<file path="src/rtl/dram_responder_pkg.sv">
// Shared types and default parameters for the DRAM-to-SRAM responder.
package dram_responder_pkg;

  localparam int ADDR_W_DEF      = 8;
  localparam int SYNC_STAGES_DEF = 2;
  localparam int ACCESS_CYC_DEF  = 2;
  localparam int WR_CYC_DEF      = 2;

  typedef enum logic [2:0] {
    IDLE,
    ROW_OPEN,
    RD_WAIT,
    RD_DRIVE,
    WR_PULSE,
    COL_HOLD
  } state_t;

endpackage

</file>
<file path="src/rtl/dram_responder_strobe_sync.sv">
// Preset-high synchroniser for one active-low strobe, with single-cycle
// fall/rise pulses derived from the synchronised level.
module strobe_sync #(
  parameter int STAGES = 2
) (
  input  logic clk,
  input  logic rst_n,
  input  logic din,
  output logic level,
  output logic fall,
  output logic rise
);

  logic [STAGES-1:0] chain;
  logic              prev;

  always_ff @(posedge clk or negedge rst_n) begin
    if (!rst_n) begin
      chain <= '1;
      prev  <= 1'b1;
    end else begin
      chain[0] <= din;
      for (int i = 1; i < STAGES; i++) chain[i] <= chain[i-1];
      prev <= chain[STAGES-1];
    end
  end

  assign level = chain[STAGES-1];
  assign fall  = prev & ~level;
  assign rise  = ~prev & level;

endmodule

</file>
<file path="src/rtl/dram_responder.sv">
// Emulates a multiplexed-address DRAM bank on top of an async SRAM: row on
// RAS fall, column on each CAS fall, one SRAM read or write per CAS cycle.
module dram_responder
  import dram_responder_pkg::*;
#(
  parameter int ADDR_W      = ADDR_W_DEF,
  parameter int SYNC_STAGES = SYNC_STAGES_DEF,
  parameter int ACCESS_CYC  = ACCESS_CYC_DEF,
  parameter int WR_CYC      = WR_CYC_DEF
) (
  input  logic                  CLK_n,
  input  logic                  RESET_n,
  input  logic                  RAS_n,
  input  logic                  CAS_n,
  input  logic                  WE_n,
  input  logic [ADDR_W-1:0]     MA,
  input  logic [7:0]            D_IN,
  output logic [7:0]            D_OUT,
  output logic                  D_OE,
  output logic [2*ADDR_W-1:0]   SRAM_A,
  input  logic [7:0]            SRAM_DQ_IN,
  output logic [7:0]            SRAM_DQ_OUT,
  output logic                  SRAM_OE_n,
  output logic                  SRAM_WE_n,
  output logic                  TIMING_ERR
);

  localparam logic [7:0] ACC_LAST = 8'(ACCESS_CYC - 1);
  localparam logic [7:0] WR_LAST  = 8'(WR_CYC - 1);

  logic ras_lvl, ras_fall, ras_rise;
  logic cas_lvl, cas_fall, cas_rise;
  logic we_lvl;

  strobe_sync #(.STAGES(SYNC_STAGES)) u_ras_sync (
    .clk(CLK_n), .rst_n(RESET_n), .din(RAS_n),
    .level(ras_lvl), .fall(ras_fall), .rise(ras_rise)
  );

  strobe_sync #(.STAGES(SYNC_STAGES)) u_cas_sync (
    .clk(CLK_n), .rst_n(RESET_n), .din(CAS_n),
    .level(cas_lvl), .fall(cas_fall), .rise(cas_rise)
  );

  strobe_sync #(.STAGES(SYNC_STAGES)) u_we_sync (
    .clk(CLK_n), .rst_n(RESET_n), .din(WE_n),
    .level(we_lvl), .fall(), .rise()
  );

  state_t                state, state_nx;
  logic [ADDR_W-1:0]     row, row_nx;
  logic [7:0]            cnt, cnt_nx;
  logic [2*ADDR_W-1:0]   sram_a_nx;
  logic [7:0]            dq_out_nx, d_out_nx;
  logic                  oe_n_nx, we_n_nx, d_oe_nx, err_nx;

  always_comb begin
    state_nx  = state;
    row_nx    = row;
    cnt_nx    = cnt;
    sram_a_nx = SRAM_A;
    dq_out_nx = SRAM_DQ_OUT;
    d_out_nx  = D_OUT;
    oe_n_nx   = SRAM_OE_n;
    we_n_nx   = SRAM_WE_n;
    d_oe_nx   = D_OE;
    err_nx    = TIMING_ERR;

    case (state)
      IDLE: begin
        // A CAS fall here, even together with RAS, is CAS-before-RAS.
        if (cas_fall) begin
          err_nx = 1'b1;
        end else if (ras_fall) begin
          row_nx   = MA;
          state_nx = ROW_OPEN;
        end
      end

      ROW_OPEN: begin
        if (ras_rise) begin
          state_nx = IDLE;
          if (cas_fall) err_nx = 1'b1;
        end else if (cas_fall) begin
          sram_a_nx = {row, MA};
          cnt_nx    = 8'd0;
          if (!we_lvl) begin
            dq_out_nx = D_IN;
            we_n_nx   = 1'b0;
            state_nx  = WR_PULSE;
          end else begin
            oe_n_nx  = 1'b0;
            state_nx = RD_WAIT;
          end
        end
      end

      RD_WAIT: begin
        // Any strobe rise before data capture is a premature end of cycle.
        if (ras_rise || cas_rise) begin
          oe_n_nx  = 1'b1;
          d_oe_nx  = 1'b0;
          err_nx   = 1'b1;
          state_nx = ras_rise ? IDLE : ROW_OPEN;
        end else if (cnt == ACC_LAST) begin
          d_out_nx = SRAM_DQ_IN;
          d_oe_nx  = 1'b1;
          oe_n_nx  = 1'b1;
          state_nx = RD_DRIVE;
        end else begin
          cnt_nx = cnt + 8'd1;
        end
      end

      RD_DRIVE: begin
        if (ras_rise) begin
          d_oe_nx  = 1'b0;
          state_nx = IDLE;
          if (!cas_lvl) err_nx = 1'b1;
        end else if (cas_rise) begin
          d_oe_nx  = 1'b0;
          state_nx = ROW_OPEN;
        end
      end

      WR_PULSE: begin
        // The pulse always runs its full width; strobe levels pick the exit.
        if (ras_rise && !cas_lvl) err_nx = 1'b1;
        if (cnt == WR_LAST) begin
          we_n_nx = 1'b1;
          if (ras_lvl)      state_nx = IDLE;
          else if (cas_lvl) state_nx = ROW_OPEN;
          else              state_nx = COL_HOLD;
        end else begin
          cnt_nx = cnt + 8'd1;
        end
      end

      COL_HOLD: begin
        if (ras_rise) begin
          state_nx = IDLE;
          if (!cas_lvl) err_nx = 1'b1;
        end else if (cas_rise) begin
          state_nx = ROW_OPEN;
        end
      end

      default: state_nx = IDLE;
    endcase
  end

  always_ff @(posedge CLK_n or negedge RESET_n) begin
    if (!RESET_n) begin
      state       <= IDLE;
      cnt         <= 8'd0;
      SRAM_A      <= '0;
      SRAM_DQ_OUT <= 8'd0;
      D_OUT       <= 8'd0;
      SRAM_OE_n   <= 1'b1;
      SRAM_WE_n   <= 1'b1;
      D_OE        <= 1'b0;
      TIMING_ERR  <= 1'b0;
    end else begin
      state       <= state_nx;
      cnt         <= cnt_nx;
      SRAM_A      <= sram_a_nx;
      SRAM_DQ_OUT <= dq_out_nx;
      D_OUT       <= d_out_nx;
      SRAM_OE_n   <= oe_n_nx;
      SRAM_WE_n   <= we_n_nx;
      D_OE        <= d_oe_nx;
      TIMING_ERR  <= err_nx;
    end
  end

  // The latched row is only meaningful after a RAS fall, so it needs no reset.
  always_ff @(posedge CLK_n) begin
    row <= row_nx;
  end

endmodule

</file>
<file path="config.mk">
export PLATFORM = ihp-sg13g2
export DESIGN_NAME = dram_responder
export DESIGN_NICKNAME = d
export VERILOG_FILES = /design/src/rtl/dram_responder_pkg.sv /design/src/rtl/dram_responder_strobe_sync.sv /design/src/rtl/dram_responder.sv
export SDC_FILE = /design/constraint.sdc
export NUM_CORES = 1
export LEC_CHECK = 0
export BUFFER_PORTS_ARGS = -buffer_cell sg13g2_buf_2
export CAP_MARGIN = 20
export CORE_MARGIN = 17
export CORE_UTILIZATION = 50
export CTS_BUF_LIST = sg13g2_buf_2 sg13g2_buf_4 sg13g2_buf_8
export CTS_CLUSTER_DIAMETER = 200
export CTS_CLUSTER_SIZE = 5
export DETAILED_ROUTE_END_ITERATION = 6
export GPL_TIMING_DRIVEN = 0
export HOLD_SLACK_MARGIN = 0.12
export PLACE_DENSITY = 0.83
export SETUP_SLACK_MARGIN = 0.3
export SKIP_LAST_GASP = 1
export SLEW_MARGIN = 25
export SYNTH_ARGS = -nofsm -noshare
export SYNTH_HDL_FRONTEND = slang
export SYNTH_SLANG_ARGS = --single-unit
</file>
<file path="constraint.sdc">
create_clock -name CLK_n -period 1.5 [get_ports CLK_n]
set_input_delay 0.075 -clock CLK_n [delete_from_list [all_inputs] [get_ports CLK_n]]
set_output_delay 0.075 -clock CLK_n [all_outputs]
set_load 0.05 [all_outputs]
</file>
==> results of run 1 <==
==> kinds of logic (layout without fill, tap and decap cells) <==
| kind of cell | count (synthesis) | count (layout) | share of synthesized area, % |
|---|---|---|---|
| flip-flops | 63 | 63 | 62.1 |
| XOR/XNOR | 1 | 1 | 0.292 |
| multiplexers | 43 | 43 | 15.7 |
| other | 1 | 8 | 0.146 |
| AND/OR/NAND/NOR | 65 | 65 | 12.3 |
| buffers and inverters | 19 | 161 | 3.62 |
| AO/OA/AOI/OAI | 28 | 28 | 5.77 |
==> synthesized netlist by cell type <==
| cell | count | area share [%] |
|---|---|---|
| a221oi_1 | 2 | 0.58 |
| buf_2 | 4 | 0.73 |
| nand2_2 | 1 | 0.22 |
| a22oi_1 | 2 | 0.44 |
| nand3b_1 | 2 | 0.51 |
| buf_16 | 1 | 0.91 |
| nand2b_1 | 5 | 0.91 |
| inv_1 | 11 | 1.2 |
| dfrbpq_1 | 63 | 62 |
| nor2_2 | 2 | 0.44 |
| mux2_1 | 43 | 16 |
| nor4_2 | 1 | 0.44 |
| tiehi | 1 | 0.15 |
| and3_1 | 3 | 0.77 |
| nor2_1 | 10 | 1.5 |
| xnor2_1 | 1 | 0.29 |
| a21o_1 | 5 | 1.3 |
| a21oi_1 | 8 | 1.5 |
| and2_1 | 3 | 0.55 |
| or4_1 | 1 | 0.29 |
| nand4_1 | 4 | 0.88 |
| nand2_1 | 13 | 1.9 |
| nor4_1 | 3 | 0.66 |
| nand2b_2 | 1 | 0.29 |
| or2_1 | 1 | 0.18 |
| buf_1 | 2 | 0.29 |
| nor2b_1 | 5 | 0.91 |
| nor3_1 | 2 | 0.37 |
| o21ai_1 | 11 | 2.0 |
| nand3_1 | 7 | 1.3 |
| buf_8 | 1 | 0.47 |
| nor2b_2 | 1 | 0.26 |
==> power by group <==
part / internal (W) / switching [W] / total (W)
clock: 0.000803 / 0.000469 / 0.00127
sequential: 0.00315 / 0.000262 / 0.00341
combinational: 0.000981 / 0.00138 / 0.00236
==> cell type report <==
cell class	instances	area (um2)	area share, %
plain buffers	8	127	1.86
flip-flops and latches	63	3100	45.4
multi-input cells	137	1740	25.6
clock buffers	17	392	5.75
repair buffers	124	1340	19.6
clock inverters	1	5.44	0.0798
tie cells	8	58.1	0.852
inverters	11	61.7	0.905
==> flip-flops by register name, indices dropped and copies added (netlist names), 2 cells and up <==
| name | cells |
|---|---|
| row | 8 |
| D_OUT | 8 |
| u_cas_sync.chain | 2 |
| SRAM_DQ_OUT | 8 |
| SRAM_A | 16 |
| cnt | 8 |
| state | 3 |
| u_we_sync.chain | 2 |
| u_ras_sync.chain | 2 |
==> metrics by stage <==
| stage | setup TNS [ns] | hold WS, ns | setup slack (ns) |
|---|---|---|---|
| finish | 0 | 0.189 | 0.337 |
| global route | 0 | 0.193 | 0.259 |
| CTS | 0 | 0.191 | 0.301 |
| detailed placement | -0.370 | 0.184 | -0.0564 |
| global placement | 0 | 0.184 | 0.107 |
| floorplan | 0 | 0.126 | 0.362 |
==> per-layer routing <==
metal | wire length, um | vias up | global-route usage, % | part of all wire [%]
Metal1 | - | 1113 | - | -
Metal2 | 6010 | 1054 | 22.6 | 55
Metal3 | 4130 | 101 | 11.7 | 38
Metal4 | 733 | 2 | 0.550 | 6.7
Metal5 | 6 | - | 0 | 0.055
==> worst paths after layout <==
path	end	slack, ns
min reg2reg	u_we_sync.chain[1]$_DFF_PN1_	0.19
max in group asynchronous	SRAM_A[4]$_DFFE_PN0P_	0.85
max	state[2]$_DFFE_PN0P_	0.34
min in group asynchronous	u_ras_sync.chain[0]$_DFF_PN1_	0.24
min	u_we_sync.chain[1]$_DFF_PN1_	0.19
max reg2reg	state[2]$_DFFE_PN0P_	0.34
==> critical path, delay by kind of cell (launching register included) <==
family                 cells  cell delay [ns]
buffers and inverters      2             0.20
AO/OA/AOI/OAI              1             0.18
multiplexers               1             0.14
AND/OR/NAND/NOR            3             0.31
flip-flops                 1             0.22
==> timing repair <==
action | in CTS | in global routing
pin swaps | 2 | 7
endpoints found under the setup margin | 44 | 44
hold endpoints to repair | 35 | 0
setup buffers | 3 | 14
gates resized for setup | 14 | 17
hold buffers | 27 | 0
==> key figures, run 1 <==
CTS
  • CTS H-tree lvls: 4
  • Clk sinks: 63
  • Clock-pin slew on the worst setup and hold paths: 0.03 ns
  • CTS Buffer Depth: 2
  • Num CTS Buffers: 17
  • Worst-Skew Late Latency: 0.33 ns
  • CTS root buf: buf_4
  • CTS tree: done

Global routing
  • Initial antenna violation count: 0
  • Global-route wire length before repair: 16100 um
  • GR Overflow Total: 0
  • Vias in the first global route: 2241
  • Gr usage total: 8.38%
  • Largest net degree at the start of global routing: 17

Floorplanning
  • Tapcells: 0
  • Top Ports: 65
  • Die height: 134 um
  • Core area: 9390 um2
  • Starting density of the core: 52.9%
  • Die width: 134 um
  • Num rows: 25
  • Die area: 17900 um2

Yosys
  • Sequential element share of the synthesized area: 62.1%
  • Post-synthesis cell count: 220
  • Yosys cell types: 32
  • Post-synthesis area per instance: 22.6 um2
  • Synth warn: 1
  • Syn Std Cell Area: 4970 um2
  • Register bit total from synthesis: 63

STA
  • Final hold viol count: 0
  • Skew final: 0.00412 ns
  • Worst slew pin tran: 0.246 ns
  • Final setup viols: 0
  • Count of pins over their slew limit: 0
  • Final period util: 77.5%
  • Max frequency: 860 MHz
  • Normalized max-slew margin: 90.2%
  • RSZ-0062 raised after global routing: no
  • Pins over their fanout limit: 1
  • Clock period minus worst slack: 1.16 ns

Final layout
  • Most frequent cells in the layout: buf_2 (70), dfrbpq_1 (58), mux2_1 (43), dlygate4sd3_1 (27), buf_1 (26)
  • Layout filler cell count: 355
  • NumNets Final: 399
  • Area Overhead vs Synth: 37.3%
  • Post-route design area: 6820 um2
  • Fraction of layout cells with a size suffix above 1: 31.7%
  • N_diodes: 0
  • Most common cell after layout, fill and taps aside: buf_2
  • Fin cells: 369
  • Post-layout util: 72.6%

Route
  • Wirelength, routed: 10900 um
  • TritonRoute pass-1 iters: 4
  • Post-DR vias/cell: 6.15
  • Residual DRC count: 0
  • Initial DRC count: 169
  • Vias: 2270
  • Routed Antenna Nets: 0
  • DR WL/cell: 29.5 um

Run status
  • Failing checks: max-fanout violations
  • Status: complete, but fails checks

Job
  • Max-cap violation count: 0

Placed design
  • Placed cell count: 307
  • Routability Congestion: 0.455
  • Port Buffers: 64
  • Post-DP HPWL: 6620 um
  • Placed inst area: 5710 um2

Min path
  • Worst hold path stage count: 0
  • Hold_sp: u_we_sync.chain[0]$_DFF_PN1_
  • HP Class: flop to flop

Setup path
  • Worst path slowest cell: dfrbpq_2
  • Crit path kind: flop to flop
  • CP max stage delay: 0.22 ns
  • CP Launch Type: flop
  • Required @ worst endpoint: 1.71 ns
  • Crit path from: state[1]$_DFFE_PN0P_
  • Critical path peak fanout: 3
  • CP Capture Type: flop
  • Worst-path cell chain: nor2b_2, nand3_1, a221oi_1, buf_2, buf_1, nor2_1, mux2_1
  • CP arrival: 1.37 ns
  • Reg2Reg Launch Point: state[1]$_DFFE_PN0P_
  • R2R cell count: 7

Power and ir drop
  • Leakage: 228 nW
  • Max IR drop VDD: 7730 uV
  • Pwr/cell area: 1030 nW/um2
  • Total Power: 0.00704 W
No activity file was read; power rests on OpenSTA's default activity.
==> inputs of run 2 (changes only) <==
--- a/config.mk
+++ b/config.mk
@@ -15,7 +15,7 @@
 export DETAILED_ROUTE_END_ITERATION = 6
 export GPL_TIMING_DRIVEN = 0
 export HOLD_SLACK_MARGIN = 0.12
-export PLACE_DENSITY = 0.83
+export PLACE_DENSITY = 0.86
 export SETUP_SLACK_MARGIN = 0.3
 export SKIP_LAST_GASP = 1
 export SLEW_MARGIN = 25
==> constraint.sdc (replaced) <==
create_clock -name CLK_n -period 1 [get_ports CLK_n]
set_input_delay 0.05 -clock CLK_n [delete_from_list [all_inputs] [get_ports CLK_n]]
set_output_delay 0.05 -clock CLK_n [all_outputs]
set_load 0.05 [all_outputs]
==> key figures, run 2 (synthesis gave the netlist of run 1 again) <==
Power and ir drop
  • Max IR drop VDD: 16200 uV
  • Leakage: 175 nW
  • Pwr/cell area: 1590 nW/um2

CTS
  • CTS Buffer Depth: 2
  • Clk sinks: 63
  • Num CTS Buffers: 17
  • CTS root buf: buf_4
  • CTS tree: done
  • CTS H-tree lvls: 4
  • Worst-Skew Late Latency: 0.34 ns
  • Clock-pin slew on the worst setup and hold paths: 0.03 ns

Setup path
  • Critical path peak fanout: 8
  • Crit path kind: flop to flop
  • R2r setup slk: -0.24 ns
  • CP arrival: 1.46 ns
  • Reg2Reg Launch Point: state[1]$_DFFE_PN0P_
  • Required @ worst endpoint: 1.21 ns
  • CP Launch Type: flop
  • CP Capture Type: flop
  • R2R cell count: 8
  • Crit Reg-Reg Endpoint: SRAM_DQ_OUT[1]$_DFFE_PN0P_

Global routing
  • Initial antenna violation count: 0
  • Largest net degree at the start of global routing: 17
  • GR Overflow Total: 0
  • Gr usage total: 10.5%
  • Vias in the first global route: 2655
  • Global-route wire length before repair: 20100 um

Placed design
  • Placed cell count: 308
  • Routability Congestion: 0.496
  • Port Buffers: 64
  • Post-DP HPWL: 6690 um
  • Pre-CTS setup slack: -0.535 ns

Floorplanning
  • Num rows: 25
  • Die height: 134 um
  • Die area: 17900 um2
  • Core area: 9390 um2
  • Starting density of the core: 52.9%
  • Die width: 134 um
  • Tapcells: 0
  • Top Ports: 65

Final layout
  • Most flop-heavy register: SRAM_A
  • Fin cells: 461
  • Layout filler cell count: 191
  • NumNets Final: 480
  • Register area: 3160 um2
  • Most frequent cells in the layout: buf_1 (87), buf_8 (64), buf_2 (54), dfrbpq_2 (43), mux2_1 (43)
  • Most common cell after layout, fill and taps aside: buf_1
  • Area of the multi-input gates: 1820 um2
  • Area Overhead vs Synth: 70.6%
  • Post-layout util: 90.2%
  • Fraction of layout cells with a size suffix above 1: 44.0%
  • N_diodes: 0
  • Max reg flops: 16

Route
  • TritonRoute pass-1 iters: 5
  • Post-DR vias/cell: 6.46
  • Wirelength, routed: 17000 um
  • DR WL/cell: 36.9 um
  • Residual DRC count: 0
  • Vias: 2980
  • Initial DRC count: 311
  • Routed Antenna Nets: 0

STA
  • RSZ-0062 raised after global routing: yes
  • Skew final: 0.00466 ns
  • Normalized max-slew margin: 89.2%
  • Setup TNS: -9.27 ns
  • Final period util: 124%
  • Pins over their fanout limit: 1
  • Final setup viols: 55
  • WHS: 0.198 ns
  • Setup ws final: -0.243 ns
  • Worst slew pin tran: 0.272 ns
  • Max frequency: 805 MHz
  • Clock period minus worst slack: 1.24 ns
  • Final hold viol count: 0
  • Count of pins over their slew limit: 0

Run status
  • Status: complete, but fails checks
  • Failing checks: max-fanout violations, negative setup slack

Job
  • Max-cap violation count: 0

Min path
  • HP Class: flop to flop
  • Hold_sp: u_we_sync.chain[0]$_DFF_PN1_
  • Worst hold path stage count: 0
  • Worst Hold Path EP: u_we_sync.chain[1]$_DFF_PN1_
[run 2: layer usage]
metal   global-route usage [%]  up-vias  wire length, um
Metal1                       -     1285                -
Metal3                    12.9      240             5860
Metal2                    30.2     1443             9040
Metal4                    1.39       12             2070
Metal5                       0        -               47
[run 2: area by class of cell]
class / count / share of cell area [%]
clock buffers: 28 / 5.81
tie cells: 8 / 0.686
repair buffers: 205 / 31.8
plain buffers: 8 / 2.04
inverters: 11 / 0.771
flip-flops and latches: 63 / 37.4
clock inverters: 1 / 0.0643
multi-input cells: 137 / 21.5
[run 2: worst max-delay path by stage]
stage	startpoint	end	slack, ns
floorplan	state[1]$_DFFE_PN0P_	row[0]$_DFFE_PP_	-0.13
global placement	state[1]$_DFFE_PN0P_	row[6]$_DFFE_PP_	-0.35
detailed placement	state[1]$_DFFE_PN0P_	row[7]$_DFFE_PP_	-0.53
CTS	state[1]$_DFFE_PN0P_	state[1]$_DFFE_PN0P_	-0.09
global route	state[1]$_DFFE_PN0P_	D_OE$_DFFE_PN0P_	-0.29
finish	state[1]$_DFFE_PN0P_	SRAM_DQ_OUT[1]$_DFFE_PN0P_	-0.24
[run 2: power breakdown]
group	internal [W]	switching, W
combinational	0.00304	0.00277
sequential	0.00486	0.000556
clock	0.00142	0.000840
[run 2: worst max-delay path, stage by stage, from the launching register on]
cell and delay [ns]:
dfrbpq_2 0.19, buf_1 0.07, buf_2 0.08, nor2_2 0.09
buf_1 0.10, nand4_1 0.16, nor2_2 0.14, buf_8 0.12
mux2_1 0.17
[run 2: stage by stage]
| step | total power (W) | cell area [um2] |
|---|---|---|
| 6_report | 0.0135 | 8470 |
| 5_1_grt | 0.0139 | 8470 |
| 4_1_cts | 0.0123 | 7910 |
| 3_5_place_dp | 0.00839 | 5790 |
| 3_3_place_gp | 0.00824 | 5670 |
| 2_1_floorplan | 0.00742 | 5090 |
[run 2: repair_timing]
| action | in CTS | in global routing |
|---|---|---|
| setup buffers | 39 | 57 |
| cloned | 0 | 0 |
| pin swaps | 10 | 15 |
| resized for setup | 131 | 47 |
| hold endpoints to repair | 36 | 0 |
| hold buffers | 28 | 0 |
| setup endpoints to repair | 91 | 91 |
==> inputs of run 3 (changes only) <==
--- a/config.mk
+++ b/config.mk
@@ -7,8 +7,10 @@
 export LEC_CHECK = 0
 export BUFFER_PORTS_ARGS = -buffer_cell sg13g2_buf_2
 export CAP_MARGIN = 20
+export CELL_PAD_IN_SITES_DETAIL_PLACEMENT = 1
+export CELL_PAD_IN_SITES_GLOBAL_PLACEMENT = 1
 export CORE_MARGIN = 17
-export CORE_UTILIZATION = 50
+export CORE_UTILIZATION = 41
 export CTS_BUF_LIST = sg13g2_buf_2 sg13g2_buf_4 sg13g2_buf_8
 export CTS_CLUSTER_DIAMETER = 200
 export CTS_CLUSTER_SIZE = 5
@@ -16,6 +18,7 @@
 export GPL_TIMING_DRIVEN = 0
 export HOLD_SLACK_MARGIN = 0.12
 export PLACE_DENSITY = 0.86
+export RECOVER_POWER = 25
 export SETUP_SLACK_MARGIN = 0.3
 export SKIP_LAST_GASP = 1
 export SLEW_MARGIN = 25
==> key figures, run 3 (synthesis gave the netlist of run 1 again) <==
Final layout
  • Area Overhead vs Synth: 68.1%
  • Most flop-heavy register: SRAM_A
  • Max reg flops: 16
  • Most common cell after layout, fill and taps aside: buf_1
  • Most frequent cells in the layout: buf_1 (65), buf_8 (63), buf_2 (58), mux2_1 (43), dfrbpq_2 (38)
  • Fraction of layout cells with a size suffix above 1: 44.8%
  • NumNets Final: 465
  • Layout filler cell count: 638
  • N_diodes: 0
  • Fin cells: 446
  • Post-layout util: 72.1%

STA
  • RSZ-0062 raised after global routing: yes
  • Final setup viols: 55
  • Pins over their fanout limit: 1
  • Normalized max-slew margin: 89.8%
  • Max frequency: 763 MHz
  • Final period util: 131%
  • Worst slew pin tran: 0.255 ns
  • Skew final: 0.00610 ns
  • Count of pins over their slew limit: 0
  • WHS: 0.198 ns
  • Setup ws final: -0.311 ns
  • Setup TNS: -10.29 ns
  • Final hold viol count: 0
  • Clock period minus worst slack: 1.31 ns

CTS
  • Clock-pin slew on the worst setup and hold paths: 0.03 ns
  • CTS Buffer Depth: 2
  • CTS H-tree lvls: 4
  • Num CTS Buffers: 17
  • Clk sinks: 63
  • Worst-Skew Late Latency: 0.34 ns
  • CTS tree: done
  • CTS root buf: buf_4

Route
  • Post-DR vias/cell: 6.42
  • Initial DRC count: 215
  • Wirelength, routed: 18100 um
  • TritonRoute pass-1 iters: 4
  • Vias: 2862
  • DR WL/cell: 40.7 um
  • Routed Antenna Nets: 0
  • Residual DRC count: 0

Placed design
  • Placed cell count: 306
  • Post-DP HPWL: 7260 um
  • Routability Congestion: 0.488
  • Port Buffers: 64

Floorplanning
  • Num rows: 28
  • Core area: 11600 um2
  • Top Ports: 65
  • Tapcells: 0
  • Die height: 144 um
  • Starting density of the core: 42.9%
  • Die width: 144 um
  • Die area: 20800 um2

Run status
  • Status: complete, but fails checks
  • Failing checks: max-fanout violations, negative setup slack

Min path
  • HP Class: flop to flop

Global routing
  • Vias in the first global route: 2711
  • Initial antenna violation count: 0
  • Largest net degree at the start of global routing: 17
  • Gr usage total: 9.93%
  • GR Overflow Total: 0
  • Global-route wire length before repair: 22200 um

Power and ir drop
  • Leakage: 245 nW
  • Pwr/cell area: 1610 nW/um2
  • Max IR drop VDD: 12400 uV

Setup path
  • Critical path peak fanout: 3
  • CP Capture Type: flop
  • Crit path kind: flop to flop
  • Required @ worst endpoint: 1.21 ns
  • CP arrival: 1.52 ns
  • CP Launch Type: flop

Job
  • Max-cap violation count: 0
[run 3: cell types whose count changed in the layout (fill, tap and decap cells not counted), sizes merged]
cell	change
buf	-16
dlygate4sd3	+1
[run 3: power by group]
part	internal (W)	total [W]	switching (W)
logic	0.00300	0.00574	0.00274
registers	0.00485	0.00545	0.000607
clock network	0.00142	0.00228	0.000859
[run 3: worst paths after layout]
| kind | startpoint | to | slack (ns) | depth (start not counted) |
|---|---|---|---|---|
| setup / recovery | state[1]$_DFFE_PN0P_ | D_OE$_DFFE_PN0P_ | -0.31 | 12 |
| hold / removal | u_ras_sync.chain[0]$_DFF_PN1_ | u_ras_sync.chain[1]$_DFF_PN1_ | 0.20 | 0 |
| min in group asynchronous | RESET_n | state[0]$_DFFE_PN0P_ | 0.24 | 2 |
| hold reg to reg | u_ras_sync.chain[0]$_DFF_PN1_ | u_ras_sync.chain[1]$_DFF_PN1_ | 0.20 | 0 |
| max in group asynchronous | RESET_n | SRAM_A[11]$_DFFE_PN0P_ | 0.32 | 4 |
| setup reg to reg | state[1]$_DFFE_PN0P_ | D_OE$_DFFE_PN0P_ | -0.31 | 12 |
[run 3: routing by layer]
metal   global-route usage, %  wire length (um)
Metal5                      0                 4
Metal4                  0.154              1440
Metal3                   12.4              6360
Metal2                   29.4             10300
[run 3: timing repair]
| item | 4_1_cts | 5_1_grt |
|---|---|---|
| hold buffers | 29 | 0 |
| gates resized for setup | 140 | 37 |
| hold endpoints to repair | 39 | 0 |
| setup buffers | 39 | 43 |
| setup endpoints to repair | 99 | 91 |
| pin swaps | 15 | 17 |
[run 3: layout make-up]
cell class              instances  area [um2]  share of cell area, %
clock buffers                  28         492                   5.89
plain buffers                   8         169                   2.02
repair buffers                190        2610                   31.3
multi-input cells             137        1790                   21.4
clock inverters                 1        5.44                 0.0652
tie cells                       8        58.1                  0.696
flip-flops and latches         63        3160                   37.8
inverters                      11        70.8                  0.848
[run 3: through the flow]
stage	setup WS (ns)	cell area (um2)	power, W
after floorplan	-0.128	5090	0.00742
after global placement	-0.387	5670	0.00827
after CTS	-0.0904	7920	0.0124
after detailed placement	-0.423	5780	0.00843
after global routing	-0.375	8350	0.0139
final	-0.311	8350	0.0135
[run 3: worst max-delay path, cell delays in order (launching register included)]
cell      delay (ns)
dfrbpq_2        0.23
nor2b_2         0.15
buf_1           0.10
buf_1           0.08
buf_1           0.06
buf_1           0.07
buf_1           0.07
buf_1           0.07
buf_1           0.08
buf_1           0.08
buf_1           0.07
buf_2           0.08
a21oi_2         0.05
